File: config.mk
export PLATFORM = asap7
export DESIGN_NAME = secure_reg_file
export DESIGN_NICKNAME = d
export VERILOG_FILES = /design/src/rtl/rf_pkg.sv /design/src/rtl/rf_violation_mon.sv /design/src/rtl/secure_reg_file.sv
export SDC_FILE = /design/constraint.sdc
export NUM_CORES = 1
export LEC_CHECK = 0
export BUFFER_PORTS_ARGS = -buffer_cell BUFx4_ASAP7_75t_R
export CAP_MARGIN = 20
export CORE_AREA = 1 1 21.1 21.3
export CORNER = TC
export CTS_BUF_LIST = BUFx16f_ASAP7_75t_R
export CTS_CLUSTER_DIAMETER = 5
export DETAILED_ROUTE_END_ITERATION = 12
export DIE_AREA = 0 0 22.1 22.3
export PLACE_DENSITY = 0.84
export SYNTH_ARGS = -nofsm -noshare
export SYNTH_HDL_FRONTEND = slang
export SYNTH_SLANG_ARGS = --single-unit
File: constraint.sdc
# times in ps, capacitances in fF
create_clock -name CLK -period 820 [get_ports CLK]
set_input_delay 0 -clock CLK [delete_from_list [all_inputs] [get_ports CLK]]
set_output_delay 0 -clock CLK [all_outputs]
set_load 2 [all_outputs]
File: src/rtl/rf_pkg.sv
// Shared types and default constants for the secure register file.
// The privileged bit index and default parameters live here so sub-blocks agree.
package rf_pkg;

    typedef enum logic [1:0] {
        NORMAL  = 2'd0,
        ALERT   = 2'd1,
        LOCKOUT = 2'd2
    } rf_state_t;

    localparam int PRIV_BIT      = 11;
    localparam int DEF_DATA_W    = 16;
    localparam int DEF_DEPTH     = 16;
    localparam int DEF_LOCK_BASE = 13;
    localparam int DEF_NRD       = 2;
    localparam int DEF_MAX_VIOL  = 3;

endpackage

File: src/rtl/rf_violation_mon.sv
// Violation counter and NORMAL/ALERT/LOCKOUT state machine.
// An unprivileged clear request is itself treated as a violation.
module rf_violation_mon
    import rf_pkg::*;
#(
    parameter int MAX_VIOL = DEF_MAX_VIOL,
    parameter int CW       = $clog2(MAX_VIOL + 1)
) (
    input  logic          clk,
    input  logic          rst,
    input  logic          viol,
    input  logic          clr_req,
    input  logic          priv,
    output logic [1:0]    state,
    output logic [CW-1:0] count,
    output logic          viol_pulse
);

    localparam logic [CW-1:0] MAX_CNT = CW'(MAX_VIOL);

    rf_state_t     state_q;
    rf_state_t     state_d;
    logic [CW-1:0] count_d;
    logic          clr;
    logic          viol_eff;

    assign clr = clr_req && priv;
    // Once locked out, nothing counts as a further violation.
    assign viol_eff = (viol || (clr_req && !priv)) && (state_q != LOCKOUT);

    always_ff @(posedge clk or posedge rst) begin
        if (rst) begin
            state_q    <= NORMAL;
            count      <= '0;
            viol_pulse <= 1'b0;
        end else begin
            state_q    <= state_d;
            count      <= count_d;
            viol_pulse <= viol_eff;
        end
    end

    always_comb begin
        state_d = state_q;
        count_d = count;
        if (clr) begin
            count_d = '0;
            state_d = NORMAL;
        end else begin
            if (viol_eff && (count < MAX_CNT)) begin
                count_d = count + CW'(1);
            end
            case (state_q)
                NORMAL: begin
                    if (count_d >= MAX_CNT) begin
                        state_d = LOCKOUT;
                    end else if (count_d != '0) begin
                        state_d = ALERT;
                    end
                end
                ALERT: begin
                    if (count_d >= MAX_CNT) begin
                        state_d = LOCKOUT;
                    end
                end
                default: state_d = state_q;
            endcase
        end
    end

    always_comb begin
        state = state_q;
    end

endmodule

File: src/rtl/secure_reg_file.sv
// Multi-port register file with a privileged upper address window and
// violation-driven lockout. Reads are registered with one cycle of latency.
module secure_reg_file
    import rf_pkg::*;
#(
    parameter int DATA_W    = DEF_DATA_W,
    parameter int DEPTH     = DEF_DEPTH,
    parameter int LOCK_BASE = DEF_LOCK_BASE,
    parameter int NRD       = DEF_NRD,
    parameter int MAX_VIOL  = DEF_MAX_VIOL
) (
    input  logic                               CLK,
    input  logic                               RST,
    input  logic [NRD*$clog2(DEPTH)-1:0]       RF_RADR,
    input  logic                               RF_RD_EN,
    output logic [NRD*DATA_W-1:0]              RF_RDATA,
    output logic                               RF_RVALID,
    input  logic                               RF_EN,
    input  logic [$clog2(DEPTH)-1:0]           RF_WA,
    input  logic [DATA_W-1:0]                  RF_WD,
    input  logic [11:0]                        U_ID,
    input  logic                               RF_CLR_LOCK,
    output logic [11:0]                        RF_UID_OUT,
    output logic                               RF_VIOL,
    output logic [$clog2(MAX_VIOL+1)-1:0]      RF_VIOL_CNT,
    output logic                               RF_LOCKOUT
);

    localparam int AW = $clog2(DEPTH);
    localparam logic [AW:0] LOCK_ADR = (AW + 1)'(LOCK_BASE);

    logic [DATA_W-1:0] regs [DEPTH];
    logic [AW-1:0]     radr [NRD];
    logic [NRD-1:0]    port_locked;
    logic              read_viol;
    logic              write_viol;
    logic              wr_locked;
    logic              wr_commit;
    logic              priv;
    logic              lockout;
    logic [1:0]        state;
    rf_state_t         state_now;
    logic              unused_uid;

    assign priv       = U_ID[PRIV_BIT];
    assign unused_uid = ^U_ID[PRIV_BIT-1:0];
    assign state_now  = rf_state_t'(state);
    assign lockout    = (state_now == LOCKOUT);
    assign RF_LOCKOUT = lockout;
    assign RF_UID_OUT = regs[1][11:0];

    assign wr_locked  = ({1'b0, RF_WA} >= LOCK_ADR);
    assign write_viol = RF_EN && wr_locked && !priv;
    // Address 0 is hardwired to zero, so its writes vanish silently.
    assign wr_commit  = RF_EN && (RF_WA != '0) && !lockout && (!wr_locked || priv);

    always_comb begin
        read_viol   = 1'b0;
        port_locked = '0;
        for (int p = 0; p < NRD; p++) begin
            radr[p]        = RF_RADR[p*AW +: AW];
            port_locked[p] = ({1'b0, radr[p]} >= LOCK_ADR);
            if (RF_RD_EN && port_locked[p] && !priv) begin
                read_viol = 1'b1;
            end
        end
    end

    always_ff @(posedge CLK or posedge RST) begin
        if (RST) begin
            for (int i = 0; i < DEPTH; i++) begin
                regs[i] <= '0;
            end
        end else if (wr_commit) begin
            regs[RF_WA] <= RF_WD;
        end
    end

    // Reads sample the pre-write contents, so same-address read/write returns old data.
    always_ff @(posedge CLK or posedge RST) begin
        if (RST) begin
            RF_RDATA  <= '0;
            RF_RVALID <= 1'b0;
        end else begin
            RF_RVALID <= RF_RD_EN;
            if (RF_RD_EN) begin
                for (int p = 0; p < NRD; p++) begin
                    RF_RDATA[p*DATA_W +: DATA_W] <=
                        (lockout || (port_locked[p] && !priv)) ? '0 : regs[radr[p]];
                end
            end
        end
    end

    rf_violation_mon #(
        .MAX_VIOL (MAX_VIOL)
    ) u_mon (
        .clk        (CLK),
        .rst        (RST),
        .viol       (write_viol || read_viol),
        .clr_req    (RF_CLR_LOCK),
        .priv       (priv),
        .state      (state),
        .count      (RF_VIOL_CNT),
        .viol_pulse (RF_VIOL)
    );

endmodule

=== After elaboration in Yosys (flattened, before gate mapping) ===
Index checks and enable logic that the tools add are counted.

* Memories kept: 0
* Memory bits (writable): 0
* Input bits: 45
* Register bits: 294
* Latch bits: 0
* Bits in read-only memories: 0
* Word-level logic and storage cells: 89
* Output and inout port bits: 49

* Bitwise logic cells: 3
* Multiply operators: 0
* Magnitude comparators: 9
* Div/mod/pow operators: 0
* Reduce and logical (&&, ||, !) cells: 29
* $add $sub $neg: 1
* Muxes and demuxes: 21
* Eq/ne operators: 5
* Shift-type cells: 0

{| class="wikitable"
|+ Operators with widths
! kind !! count
|-
| 256-bit bitwise mux || 1
|-
| 16-bit binary-select mux with 4-bit select || 2
|-
| 16-bit 2-to-1 mux || 7
|-
| 16-bit demux with 4-bit select || 1
|-
| 1-bit logical AND || 16
|-
| 5-bit >= comparator, second input constant || 3
|-
| 4-bit inverter with 5-bit output || 3
|-
| 2-bit 2-to-1 mux || 7
|-
| 4-bit >= comparator, second input constant || 3
|-
| 1-bit logical OR || 5
|-
| 5-bit by 1-bit less-than comparator with 1-bit output, second input constant || 1
|-
| 4-bit by 1-bit inequality test with 1-bit output, second input constant || 1
|-
| 2-bit one-hot mux with 2 select lines || 1
|-
| 4-bit nonzero test || 1
|-
| 1-bit zero test || 3
|-
| 3-bit by 1-bit inequality test with 1-bit output, second input constant || 1
|-
| 3-bit AND reduction || 1
|-
| 3-bit nonzero test || 1
|-
| 2-bit by 1-bit adder with 2-bit output, second input constant || 1
|-
| 2-bit by 1-bit == test with 1-bit output, second input constant || 1
|-
| 2-bit == test, second input constant || 1
|-
| 2-bit >= comparator, second input constant || 1
|-
| 2-bit zero test || 1
|-
| 2-bit less-than comparator, second input constant || 1
|-
| other kinds (3) || 4
|}

=== Longest topological paths before layout ===
Gate-level depths: netlist (run 1).

* Depth in word-level cells: 16
* Depth in mapped cells: 8
* Depth with buffers taken out: 6

=== Modules after synthesis ===
Synthesis (run 1) repeated with hierarchy kept, for this count alone.

* Cell total of the unflattened synthesis: 1805
* Area total of the unflattened synthesis: 245.031 um^2

{| class="wikitable"
|+ By module, submodules not included
! module !! area each (um^2) !! times used !! cells an instance !! seq. area each (um^2)
|-
| secure_reg_file || 241.153 || 1 || 1776 || 103.489
|-
| rf_violation_mon || 3.878 || 1 || 29 || 1.895
|}

=== Worst setup path before layout (run 1) ===
OpenSTA, ideal clock, no wires.

* Kind: reg-to-reg
* Start: reg u_mon.state_q[1] (netlist: u_mon.state[1])
* End: reg regs[19] in the netlist's numbering
* Data arrival time: 252.0 ps
* Buffers on the path: 2
* Stages on the path, launching flop included: 8
* Required time: 801.2 ps
* Path slack: 549.1 ps
* Setup time: 18.8 ps
* Clock period less this slack: 270.9 ps
* Path through: DFFASRHQNx1 > INVx2 > AO21x2 > BUFx6f > OR4x2 > BUFx6f > NAND2x1 > OA21x2

* Word-level cells in the longest chain between the ends: 4

{| class="wikitable"
|+ Ends and longest elaborated chain
! what !! RTL line !! text
|-
| start, declared || rf_violation_mon.sv:21 || <nowiki>rf_state_t state_q;</nowiki>
|-
| start signal, assigned || rf_violation_mon.sv:37 || <nowiki>state_q <= state_d;</nowiki>
|-
| 2-bit == test || secure_reg_file.sv:48 || <nowiki>assign lockout = (state_now == LOCKOUT);</nowiki>
|-
| 1-bit zero test || secure_reg_file.sv:55 || <nowiki>assign wr_commit = RF_EN && (RF_WA != '0) && !lockout && (!wr_locked || priv);</nowiki>
|-
| 1-bit logical AND (2 in series) || secure_reg_file.sv:55 ||
|-
| end signal, assigned by index || secure_reg_file.sv:72 || <nowiki>regs[i] <= '0;</nowiki>
|-
| end signal, assigned by index || secure_reg_file.sv:75 || <nowiki>regs[RF_WA] <= RF_WD;</nowiki>
|-
| end, declared || secure_reg_file.sv:32 || <nowiki>logic [DATA_W-1:0] regs [DEPTH];</nowiki>
|}

Every way passes these cells.
A chain may end at the register's enable or synchronous reset.

=== Worst setup path in the final report (run 1) ===
* Start: in RF_RADR[1]
* End: reg RF_RDATA[10]

* Word-level cells in the longest chain between the ends: 5
* Elaborated cells between the ends (all ways): 8
* Those cells by class: order compare (1); mux (4); bitwise (1); reduce/logical (2)

{| class="wikitable"
|+ Ends and longest elaborated chain
! what !! RTL line !! text
|-
| start, declared || secure_reg_file.sv:14 || <nowiki>input logic [NRD*$clog2(DEPTH)-1:0] RF_RADR,</nowiki>
|-
| 4-bit inverter with 5-bit output (implied by the code) || secure_reg_file.sv:89 || <nowiki>(lockout || (port_locked[p] && !priv)) ? '0 : regs[radr[p]];</nowiki>
|-
| 16-bit binary-select mux with 4-bit select || secure_reg_file.sv:89 ||
|-
| 16-bit 2-to-1 mux (implied by the code) (2 in series) || secure_reg_file.sv:89 ||
|-
| 16-bit 2-to-1 mux * || secure_reg_file.sv:89 ||
|-
| end signal, assigned by index || secure_reg_file.sv:88 || <nowiki>RF_RDATA[p*DATA_W +: DATA_W] <=</nowiki>
|-
| end, declared || secure_reg_file.sv:16 || <nowiki>output logic [NRD*DATA_W-1:0] RF_RDATA,</nowiki>
|}

Mark *: on every way between the ends. The rest lies on a longest branch, timed or not. The select of a mux whose other input is x is not followed.

==> metrics.csv, run 1 <==
metric,value,unit
clkSlewWorstSetupHoldPaths,10,ps
dr_wl_m4,850,um
crit_path_cell_trace,BUFx4 > BUFx3 > NOR2x1 > OA211x2 > AO21x1 > OR3x1 > AO221x1,
clk_latency,78,ps
layout-drive-gt1-share,32.9,%
first_pass_iters,7,
min_period,361,ps
coreArea,400,um^2
crit_type,in -> reg,
cap_violations,0,
internal_power,1.35,mW
synth_most_common_cell,NAND2x1,
dieArea,493,um^2
dr.first_iter.drc_count,607,
cp.arrival,425,ps
crit_family,buffers and inverters,
post-cts-setup-buffers,0,
dp_cells,2183,
grt_pass1_wl,8.89,mm
final_util,69.5,%
finalCritPeriodShare,44.1,%
peakVddDrop,0.00287,V
wl_m2,1.78,mm
async_reset_ff_share,100,%
whs,1.77,ps
dpl_cell_area,259,um^2
wl_per_cell,2.51,um
stdcell_count,2305,
multi_input_area,119,um^2
nets,2171,
area_growth,13.3,%
viasPerCell,7.98,
synth_top_cell_by_area,DFFASRHQNx1,
die_width,22.1,um
critPathMaxFanout,44,
sequentialPowerShare,38.4,%
share_comb_of_total_power,32.9,%
setup_ws,459,ps
synth_area_leaders,"DFFASRHQNx1 43%, NAND2x1 14%, OA21x2 12%, OA211x2 6.2%, AO21x1 5.2%",
critPathLaunchType,input port,
cp_num_buf_inv,2,
drt_wl_total,5.79,mm
outcome,"finished, violations left",
cts_root_buf,BUFx16f,
clockBufferDepth,3,
finalPower,1.97,mW
report.final.slew_viol_count,60,
synth_ff_type,DFFASRHQNx1,
p_leak,200,nW
regArea,105,um^2
power_density,7080,nW/um^2
fin_setup_tns,0,ps
swShare,31.5,%
worst_slew_pin_slew,415,ps
synth_warnings,1,
hpwl,3.45,mm
end_kind,flip-flop,
fillers,1974,
overflow,0,
dr_total_vias,18404,
numCtsBuffers,41,
design_area,278,um^2
grt_max_degree,109,
dp_slack,410,ps
finClkSkew,8.20,ps
synth_cell_types,32,
dieHeight,22.3,um
htree_levels,2,
num_antenna_cells,0,
cp_slowest_cell,NOR2x1,
yosysSeqAreaShare,42.9,%
cp.required,883,ps
grt_pass1_vias,16441,
final_antenna_net_count,0,
m3_length,3.01,mm
p_clk_share,28.7,%
p_switching,619,uW
cts.sinks,278,
netlist.area_leader.share,42.9,%
rows,74,
port_buffers,82,
slew_headroom,-29.8,%
setup_viol,0,
gp_congestion,0.576,
ys_ff_latch,278,
netlist_instances,1819,
violations,slew limit,
grt_usage,14.1,%
cts_tree,done,
drc,0,
rsz0062_at_grt,false,
report.final.hold_viol_count,0,
syn_avg_cell_area,0.135,um^2
slowest_delay,98,ps
synth_common_cells,"390 x NAND2x1, 290 x OA21x2, 278 x DFFASRHQNx1",
io_pins,94,
syn_area,246,um^2
min_path_type,in -> async,
clock.fmax,2770,MHz
start_util,61.3,%
cell usage in the layout (no fill, tap or decap), drive strengths merged, types with 17 or more instances in the layout:
| master | n |
|---|---|
| OAI21 | 17 |
| INV | 211 |
| OR3 | 26 |
| BUF | 193 |
| DFFASRHQN | 278 |
| AO221 | 48 |
| AO32 | 17 |
| NAND2 | 390 |
| OA21 | 290 |
| AND2 | 58 |
| NOR2 | 37 |
| AO21 | 148 |
| TIEHI | 278 |
| OA211 | 130 |
final timing paths:
kind,depth (start not counted),slack (ps),start,to
worst max register to register,5,482,u_mon.state[1],regs[19]
min in group CLK,5,12,RF_RD_EN,RF_RVALID
worst max-delay path,7,459,RF_RADR[1],RF_RDATA[10]
worst min register to register,2,70,regs[53],regs[53]
max in group asynchronous,5,568,RST,RF_UID_OUT[2]
worst min-delay path,4,2,RST,regs[147]
kinds of logic (layout without fill, tap and decap cells):
| logic type | Yosys count | after routing | share of synthesized area, % |
|---|---|---|---|
| AO/OA/AOI/OAI | 669 | 669 | 29.5 |
| AND/OR/NAND/NOR | 528 | 528 | 18.9 |
| buffers and inverters | 343 | 404 | 8.70 |
| flip-flops | 278 | 278 | 42.9 |
| other | 1 | 278 | 0.0178 |
power by group through the flow:
stage	Combinational, mW	Sequential, mW	Clock (mW)
floorplan	0.553	0.752	0
global placement	0.623	0.756	0
detailed placement	0.633	0.759	0
CTS	0.643	0.754	0.566
global route	0.675	0.764	0.582
finish	0.647	0.756	0.566
sequential cells by signal, indices dropped and copies added, names as in the netlist:
name and flops:
RF_RDATA 32, u_mon.viol_pulse 1, u_mon.count 2, RF_RVALID 1, u_mon.state 2, regs 228, RF_UID_OUT 12
cell type report:
class                   count  share of cell area, %
well taps                 148                   1.55
clock inverters            33                  0.886
tie cells                 278                   4.37
flip-flops and latches    278                   37.9
inverters                 178                   2.84
repair buffers            152                   5.05
clock buffers              41                   4.73
multi-input cells        1197                   42.7
worst min-delay path, delay by kind of cell:
family / cells / cell delay (ps)
buffers and inverters: 4 / 117
repair_timing:
action | CTS | global route
endpoints found under the hold margin | 346 | 0
hold buffers | 48 | 0
gates resized for setup | 0 | 0
layer usage:
| metal | GRT usage, % | share of wire (%) |
|---|---|---|
| M5 | 2.77 | 2.6 |
| M2 | 33.2 | 31 |
| M3 | 30.2 | 52 |
| M6 | 0 | 0.017 |
| M7 | 0 | 0 |
| M4 | 2.29 | 15 |
(Power assumes the default switching activity.)
==> inputs of run 2 (changes only) <==
Settings changed: CORE_AREA 1 1 21.1 21.3 to 1 1 22.1 22.3, DIE_AREA 0 0 22.1 22.3 to 0 0 23.1 23.3, PLACE_DENSITY 0.84 to 0.81.
Clock period 820 ps to 310 ps, I/O delays scaled along.
==> run 2 against run 1 <==
  * Clock power rose to 2.9 times the previous value
  * Critical path type is now reg -> reg
  * Largest cell class unchanged
  * Register-to-register slack worse by 480 ps
  * Global-route usage decreased by 1.3 points
  * Final area is 2.9% higher
  * Wire length decreased by 0.88%
  * First-iteration DRC count fell by 18%
  * Non-clock buffer count increased by 28
  * The run now ends clean
  * Clock-buffer cell count increased by 2
  * Critical path depth fell by 1
  * Via count shrank 0.48%
  * Highest routed layer is now M5
==> metrics.csv, run 2 (same netlist as run 1, synthesis figures left out) <==
metric,value,unit,change
nets,2200,,+1.3%
area_growth,16.5,%,
clk_latency,79,ps,about the same
cp.required,363,ps,-520 ps
design_area,286,um^2,+2.9%
slew_headroom,56.8,%,+87 points
finalCritPeriodShare,99.3,%,
wl_per_cell,2.45,um,-2.6%
power_density,18700,nW/um^2,+160%
largest_reg_flops,228,,unchanged
num_antenna_cells,0,,unchanged
gp_congestion,0.583,,+1.2%
cp_slowest_cell,DFFASRHQNx1,,
first_pass_iters,4,,-3
finalPower,5.35,mW,+170%
internal_power,3.64,mW,+170%
regArea,105,um^2,unchanged
port_buffers,82,,unchanged
critPathMaxFanout,32,,-27%
cp.arrival,361,ps,-63 ps
grt_max_degree,72,,-34%
report.final.slew_viol_count,0,,-100%
final_antenna_net_count,0,,unchanged
cp_num_buf_inv,2,,unchanged
dr.first_iter.drc_count,497,,-18%
crit_path_cell_trace,INVx2 > AO21x2 > OR4x1 > BUFx6f > NAND2x1 > OA21x2,,
stdcell_count,2345,,+1.7%
grt_usage,12.8,%,-1.3 points
rsz0062_at_grt,false,,
rows,78,,+5.4%
dpl_cell_area,263,um^2,+1.6%
multi_input_area,119,um^2,unchanged
grt_pass1_vias,16474,,+0.20%
layout_commonest_cell,NAND2x1,,
viasPerCell,7.81,,-2.2%
dp_cells,2216,,+1.5%
clkSlewWorstSetupHoldPaths,12,ps,+2 ps
start_util,55.4,%,-6.0 points
worst_slew_pin_slew,138,ps,-277 ps
grtUsagem4,2.11,%,-0.17 points
clockBufferDepth,3,,unchanged
dr_total_vias,18316,,-0.48%
cap_violations,0,,unchanged
setup_viol,0,,unchanged
top_register,regs,,
peakVddDrop,0.00827,V,+190%
coreArea,444,um^2,+11%
gr-usage-m2,28.9,%,-4.3 points
dieHeight,23.3,um,+4.5%
busiest_layer,M2,,
crit_type,reg -> reg,,
numCtsBuffers,42,,+2.4%
clock.fmax,3250,MHz,
htree_levels,2,,unchanged
finClkSkew,8.78,ps,+0.576 ps
io_pins,94,,unchanged
dieArea,538,um^2,+9.2%
swShare,31.8,%,+0.37 points
grt_pass1_wl,8.82,mm,-0.75%
drt_wl_total,5.74,mm,-0.88%
fillers,2189,,+11%
sequentialPowerShare,37.4,%,-1.0 points
use_m3,28.3,%,-1.9 points
cts_root_buf,BUFx16f,,
crit_family,simple AND/OR/NAND/NOR gates,,
outcome,"finished, final reports clean",,
min_path_type,in -> async,,
p_clk_share,30.4,%,+1.7 points
critPathLaunchType,flip-flop,,
cts_tree,done,,
most-common-layout-cells,"390 x NAND2x1, 290 x OA21x2, 278 x DFFASRHQNx1, 278 x TIEHIx1, 174 x INVx1",,
p_switching,1.70,mW,+170%
drc,0,,unchanged
cts.sinks,278,,unchanged
p_leak,210,nW,+5.2%
final_util,64.5,%,-5.0 points
end_kind,flip-flop,,
slowest_delay,68,ps,-30 ps
min_period,308,ps,
layout-drive-gt1-share,34.1,%,+1.2 points
share_comb_of_total_power,32.2,%,-0.7 points
overflow,0,,unchanged
fin_setup_tns,0,ps,unchanged
die_width,23.1,um,+4.5%
report.final.hold_viol_count,0,,unchanged
hpwl,3.69,mm,+7.2%
run 2: repair_timing:
item | 4_1_cts | 5_1_grt
hold buffers | 51 | 0
setup buffers | 0 | 0
hold endpoints to repair | 329 | 0
run 2: per-stage QoR:
step,hold slack (ps),worst slack (ps)
final,3.25,2.10
after global routing,2.76,7.05
after CTS,1.98,16.6
after detailed placement,17.7,22.6
after global placement,16.9,22.7
after floorplan,-10.4,39.1
run 2: metal layers:
metal  part of all wire [%]  wire length [um]
M3                       53              3040
M7                        0                 0
M4                       13               747
M6                        0                 0
M2                       31              1790
M5                      2.8               161
run 2: cell type report:
cell class / count / area share [%]
multi-input combinational: 1197 / 41.5
tap: 156 / 1.59
sequential: 278 / 36.8
inverter: 178 / 2.78
timing repair buffer: 180 / 6.40
clock buffer: 43 / 4.82
clock inverter: 35 / 1.82
tie: 278 / 4.25
run 2: worst register-to-register path, delay by kind of cell (launching register included):
family | cells | stage delay (ps)
AOI/OAI and AO/OA | 2 | 70
DFF | 1 | 68
and+or+nand+nor | 2 | 102
buffers and inverters | 2 | 44
run 2: power groups by stage:
| stage | logic (mW) | clock network [mW] | registers, mW |
|---|---|---|---|
| floorplan | 1.46 | 0 | 1.98 |
| global placement | 1.66 | 0 | 2.00 |
| detailed placement | 1.69 | 0 | 2.01 |
| CTS | 1.71 | 1.63 | 2.00 |
| global route | 1.80 | 1.68 | 2.02 |
| finish | 1.72 | 1.63 | 2.00 |
run 2: final timing paths:
| kind | startpoint | to | slack, ps | depth (start not counted) |
|---|---|---|---|---|
| min reg2reg | regs[89] | regs[89] | 70 | 2 |
| max in group asynchronous | RST | regs[118] | 245 | 5 |
| max reg2reg | u_mon.state[1] | RF_UID_OUT[3] | 2 | 6 |
| max | u_mon.state[1] | RF_UID_OUT[3] | 2 | 6 |
| min in group CLK | RF_RADR[2] | RF_RDATA[14] | 8 | 4 |
| min | RST | RF_RDATA[4] | 3 | 5 |
==> inputs of run 3 (changes only) <==
Clock period 310 ps to 250 ps, I/O delays scaled along.
==> run 3 against run 2 <==
  * The flow now finishes with violations (setup timing)
  * Clock skew shrank 1.5 ps
  * Clock power increased by 14%
  * Register-to-register slack got worse by 30 ps
  * Final area up 3.2%
  * Wire length increased by 11%
  * Power grew 24%
  * Critical endpoint is now regs[118]
==> metrics.csv, run 3 (same netlist as run 1, synthesis figures left out) <==
metric,value,unit,change
slowest_delay,62,ps,-5 ps
numCtsBuffers,40,,-4.8%
critPathMaxFanout,15,,-53%
startpoint,u_mon.state[1],,
clk_latency,76,ps,-3 ps
gp_congestion,0.591,,+1.4%
top_register,regs,,
violations,setup timing,,
power_density,22400,nW/um^2,+20%
cp_num_buf_inv,3,,+1
setup_ws,-27.9,ps,-30.0 ps
r2r-end,regs[118],,
crit_type,reg -> reg,,
nets,2279,,+3.6%
num_antenna_cells,0,,unchanged
grt_pass1_wl,9.42,mm,+6.8%
first_pass_iters,5,,+1
port_buffers,82,,unchanged
min_period,278,ps,-30.0 ps
crit_family,buffers and inverters,,
dieHeight,23.3,um,unchanged
layout-drive-gt1-share,38.0,%,+3.9 points
critPathLaunchType,flip-flop,,
overflow,0,,unchanged
htree_levels,2,,unchanged
layout_commonest_cell,NAND2x1,,
largest_reg_flops,228,,unchanged
crit_path_cell_trace,INVx2 > AO21x2 > BUFx3 > OR3x2 > BUFx12f > NAND2x1 > OA21x2,,
cap_violations,0,,unchanged
worst-r2r-setup-slack,-28,ps,-30 ps
grt_pass1_vias,16861,,+2.3%
p_leak,234,nW,+11%
dp_slack,-16.0,ps,-38.6 ps
area_growth,20.2,%,
clock.fmax,3600,MHz,+11%
cp.required,303,ps,-61 ps
finClkSkew,7.30,ps,-1.48 ps
end_kind,flip-flop,,
cts_tree,done,,
drt_wl_total,6.40,mm,+11%
cp_slowest_cell,DFFASRHQNx1,,
worst_slew_pin_slew,128,ps,-10.8 ps
drc,0,,unchanged
finalCritPeriodShare,111,%,+12 points
clkSlewWorstSetupHoldPaths,11,ps,about the same
min_path_type,in -> async,,
rows,78,,unchanged
cp.arrival,331,ps,-31 ps
dr_total_vias,19277,,+5.2%
crit_path_end,regs[118],,
peakVddDrop,0.0116,V,+40%
report.final.slew_viol_count,0,,unchanged
outcome,"finished, violations left",,
most-common-layout-cells,"363 x NAND2x1, 290 x OA21x2, 278 x DFFASRHQNx1, 278 x TIEHIx1, 174 x INVx1",,
dieArea,538,um^2,unchanged
dr.first_iter.drc_count,612,,+23%
rsz0062_at_grt,true,,
hpwl,4.02,mm,+8.8%
final_antenna_net_count,0,,unchanged
grt_usage,13.9,%,+1.1 points
coreArea,444,um^2,unchanged
timing.rr.start,u_mon.state[1],,
die_width,23.1,um,unchanged
io_pins,94,,unchanged
crit_cells,7,,+1
slew_headroom,60.1,%,+3.4 points
grt_max_degree,60,,-17%
final_util,66.5,%,+2.0 points
report.final.hold_viol_count,0,,unchanged
cts_root_buf,BUFx16f,,
viasPerCell,7.97,,+2.1%
reg2regPathDepth,7,,+1
wl_per_cell,2.64,um,+8.1%
cts.sinks,278,,unchanged
start_util,55.4,%,unchanged
clockBufferDepth,3,,unchanged
setup_viol,258,,+258
run 3: cell types whose count changed in the layout (fill, tap and decap cells not counted), sizes merged:
cell     previous run  this run
BUF               223       301
INV               204       206
AO21              148       149
CKINVDC             9         1
run 3: per-stage QoR:
step | instances | instance area [um^2] | TNS (ps) | total power, mW | hold WS, ps
finish | 2418 | 295 | -4344 | 6.62 | 4.08
floorplan | 2096 | 260 | -1749 | 4.27 | -10.4
CTS | 2398 | 291 | -2906 | 6.54 | -30.5
global placement | 2259 | 268 | -1488 | 4.60 | 17.4
detailed placement | 2259 | 268 | -2156 | 4.63 | 17.3
global route | 2418 | 295 | -4847 | 6.80 | 3.60
run 3: worst min path at each step:
stage | end | cells after the start | slack (ps) | from
final | regs[167] | 5 | 4 | RST
after global routing | RF_RDATA[5] | 4 | 4 | RF_RADR[3]
after CTS | regs[38] | 2 | -31 | RF_WD[6]
after detailed placement | RF_RVALID | 1 | 17 | RF_RD_EN
after global placement | RF_RVALID | 1 | 17 | RF_RD_EN
after floorplan | RF_RVALID | 0 | -10 | RF_RD_EN
run 3: repair_timing:
action / in CTS / in global routing
setup buffers: 15 / 11
setup endpoints to repair: 254 / 259
hold buffers: 48 / 2
gates cloned: 6 / 9
hold endpoints to repair: 313 / 15
pin swaps: 2 / 9
run 3: worst reg2reg max path: cells and delay by family (launching register included):
family	cells	stage delay (ps)
flip-flops	1	62
AND/OR/NAND/NOR	2	67
AO/OA/AOI/OAI	2	58
buffers and inverters	3	68
run 3: routing by layer:
layer / part of all wire (%) / routed length, um / global-route usage, %
M7: 0 / 0 / 0
M6: 0.078 / 5 / 0
M5: 2.5 / 163 / 2.73
M4: 16 / 1050 / 3.10
M3: 51 / 3230 / 29.3
M2: 30 / 1950 / 32.4
run 3: where the power goes:
group	total (mW)	switching, mW	internal, mW
Combinational	2.25	0.932	1.32
Clock	1.86	0.694	1.17
Sequential	2.50	0.482	2.02
run 3: cell type report:
| cell class | instances | area (um^2) |
|---|---|---|
| Tie cell | 278 | 12.2 |
| Multi-Input combinational cell | 1198 | 121 |
| Timing Repair Buffer | 260 | 28.5 |
| Clock buffer | 41 | 13.2 |
| Inverter | 178 | 7.96 |
| Fill cell | 2121 | 148 |
| Tap cell | 156 | 4.55 |
| Sequential cell | 278 | 105 |
| Clock inverter | 29 | 2.60 |
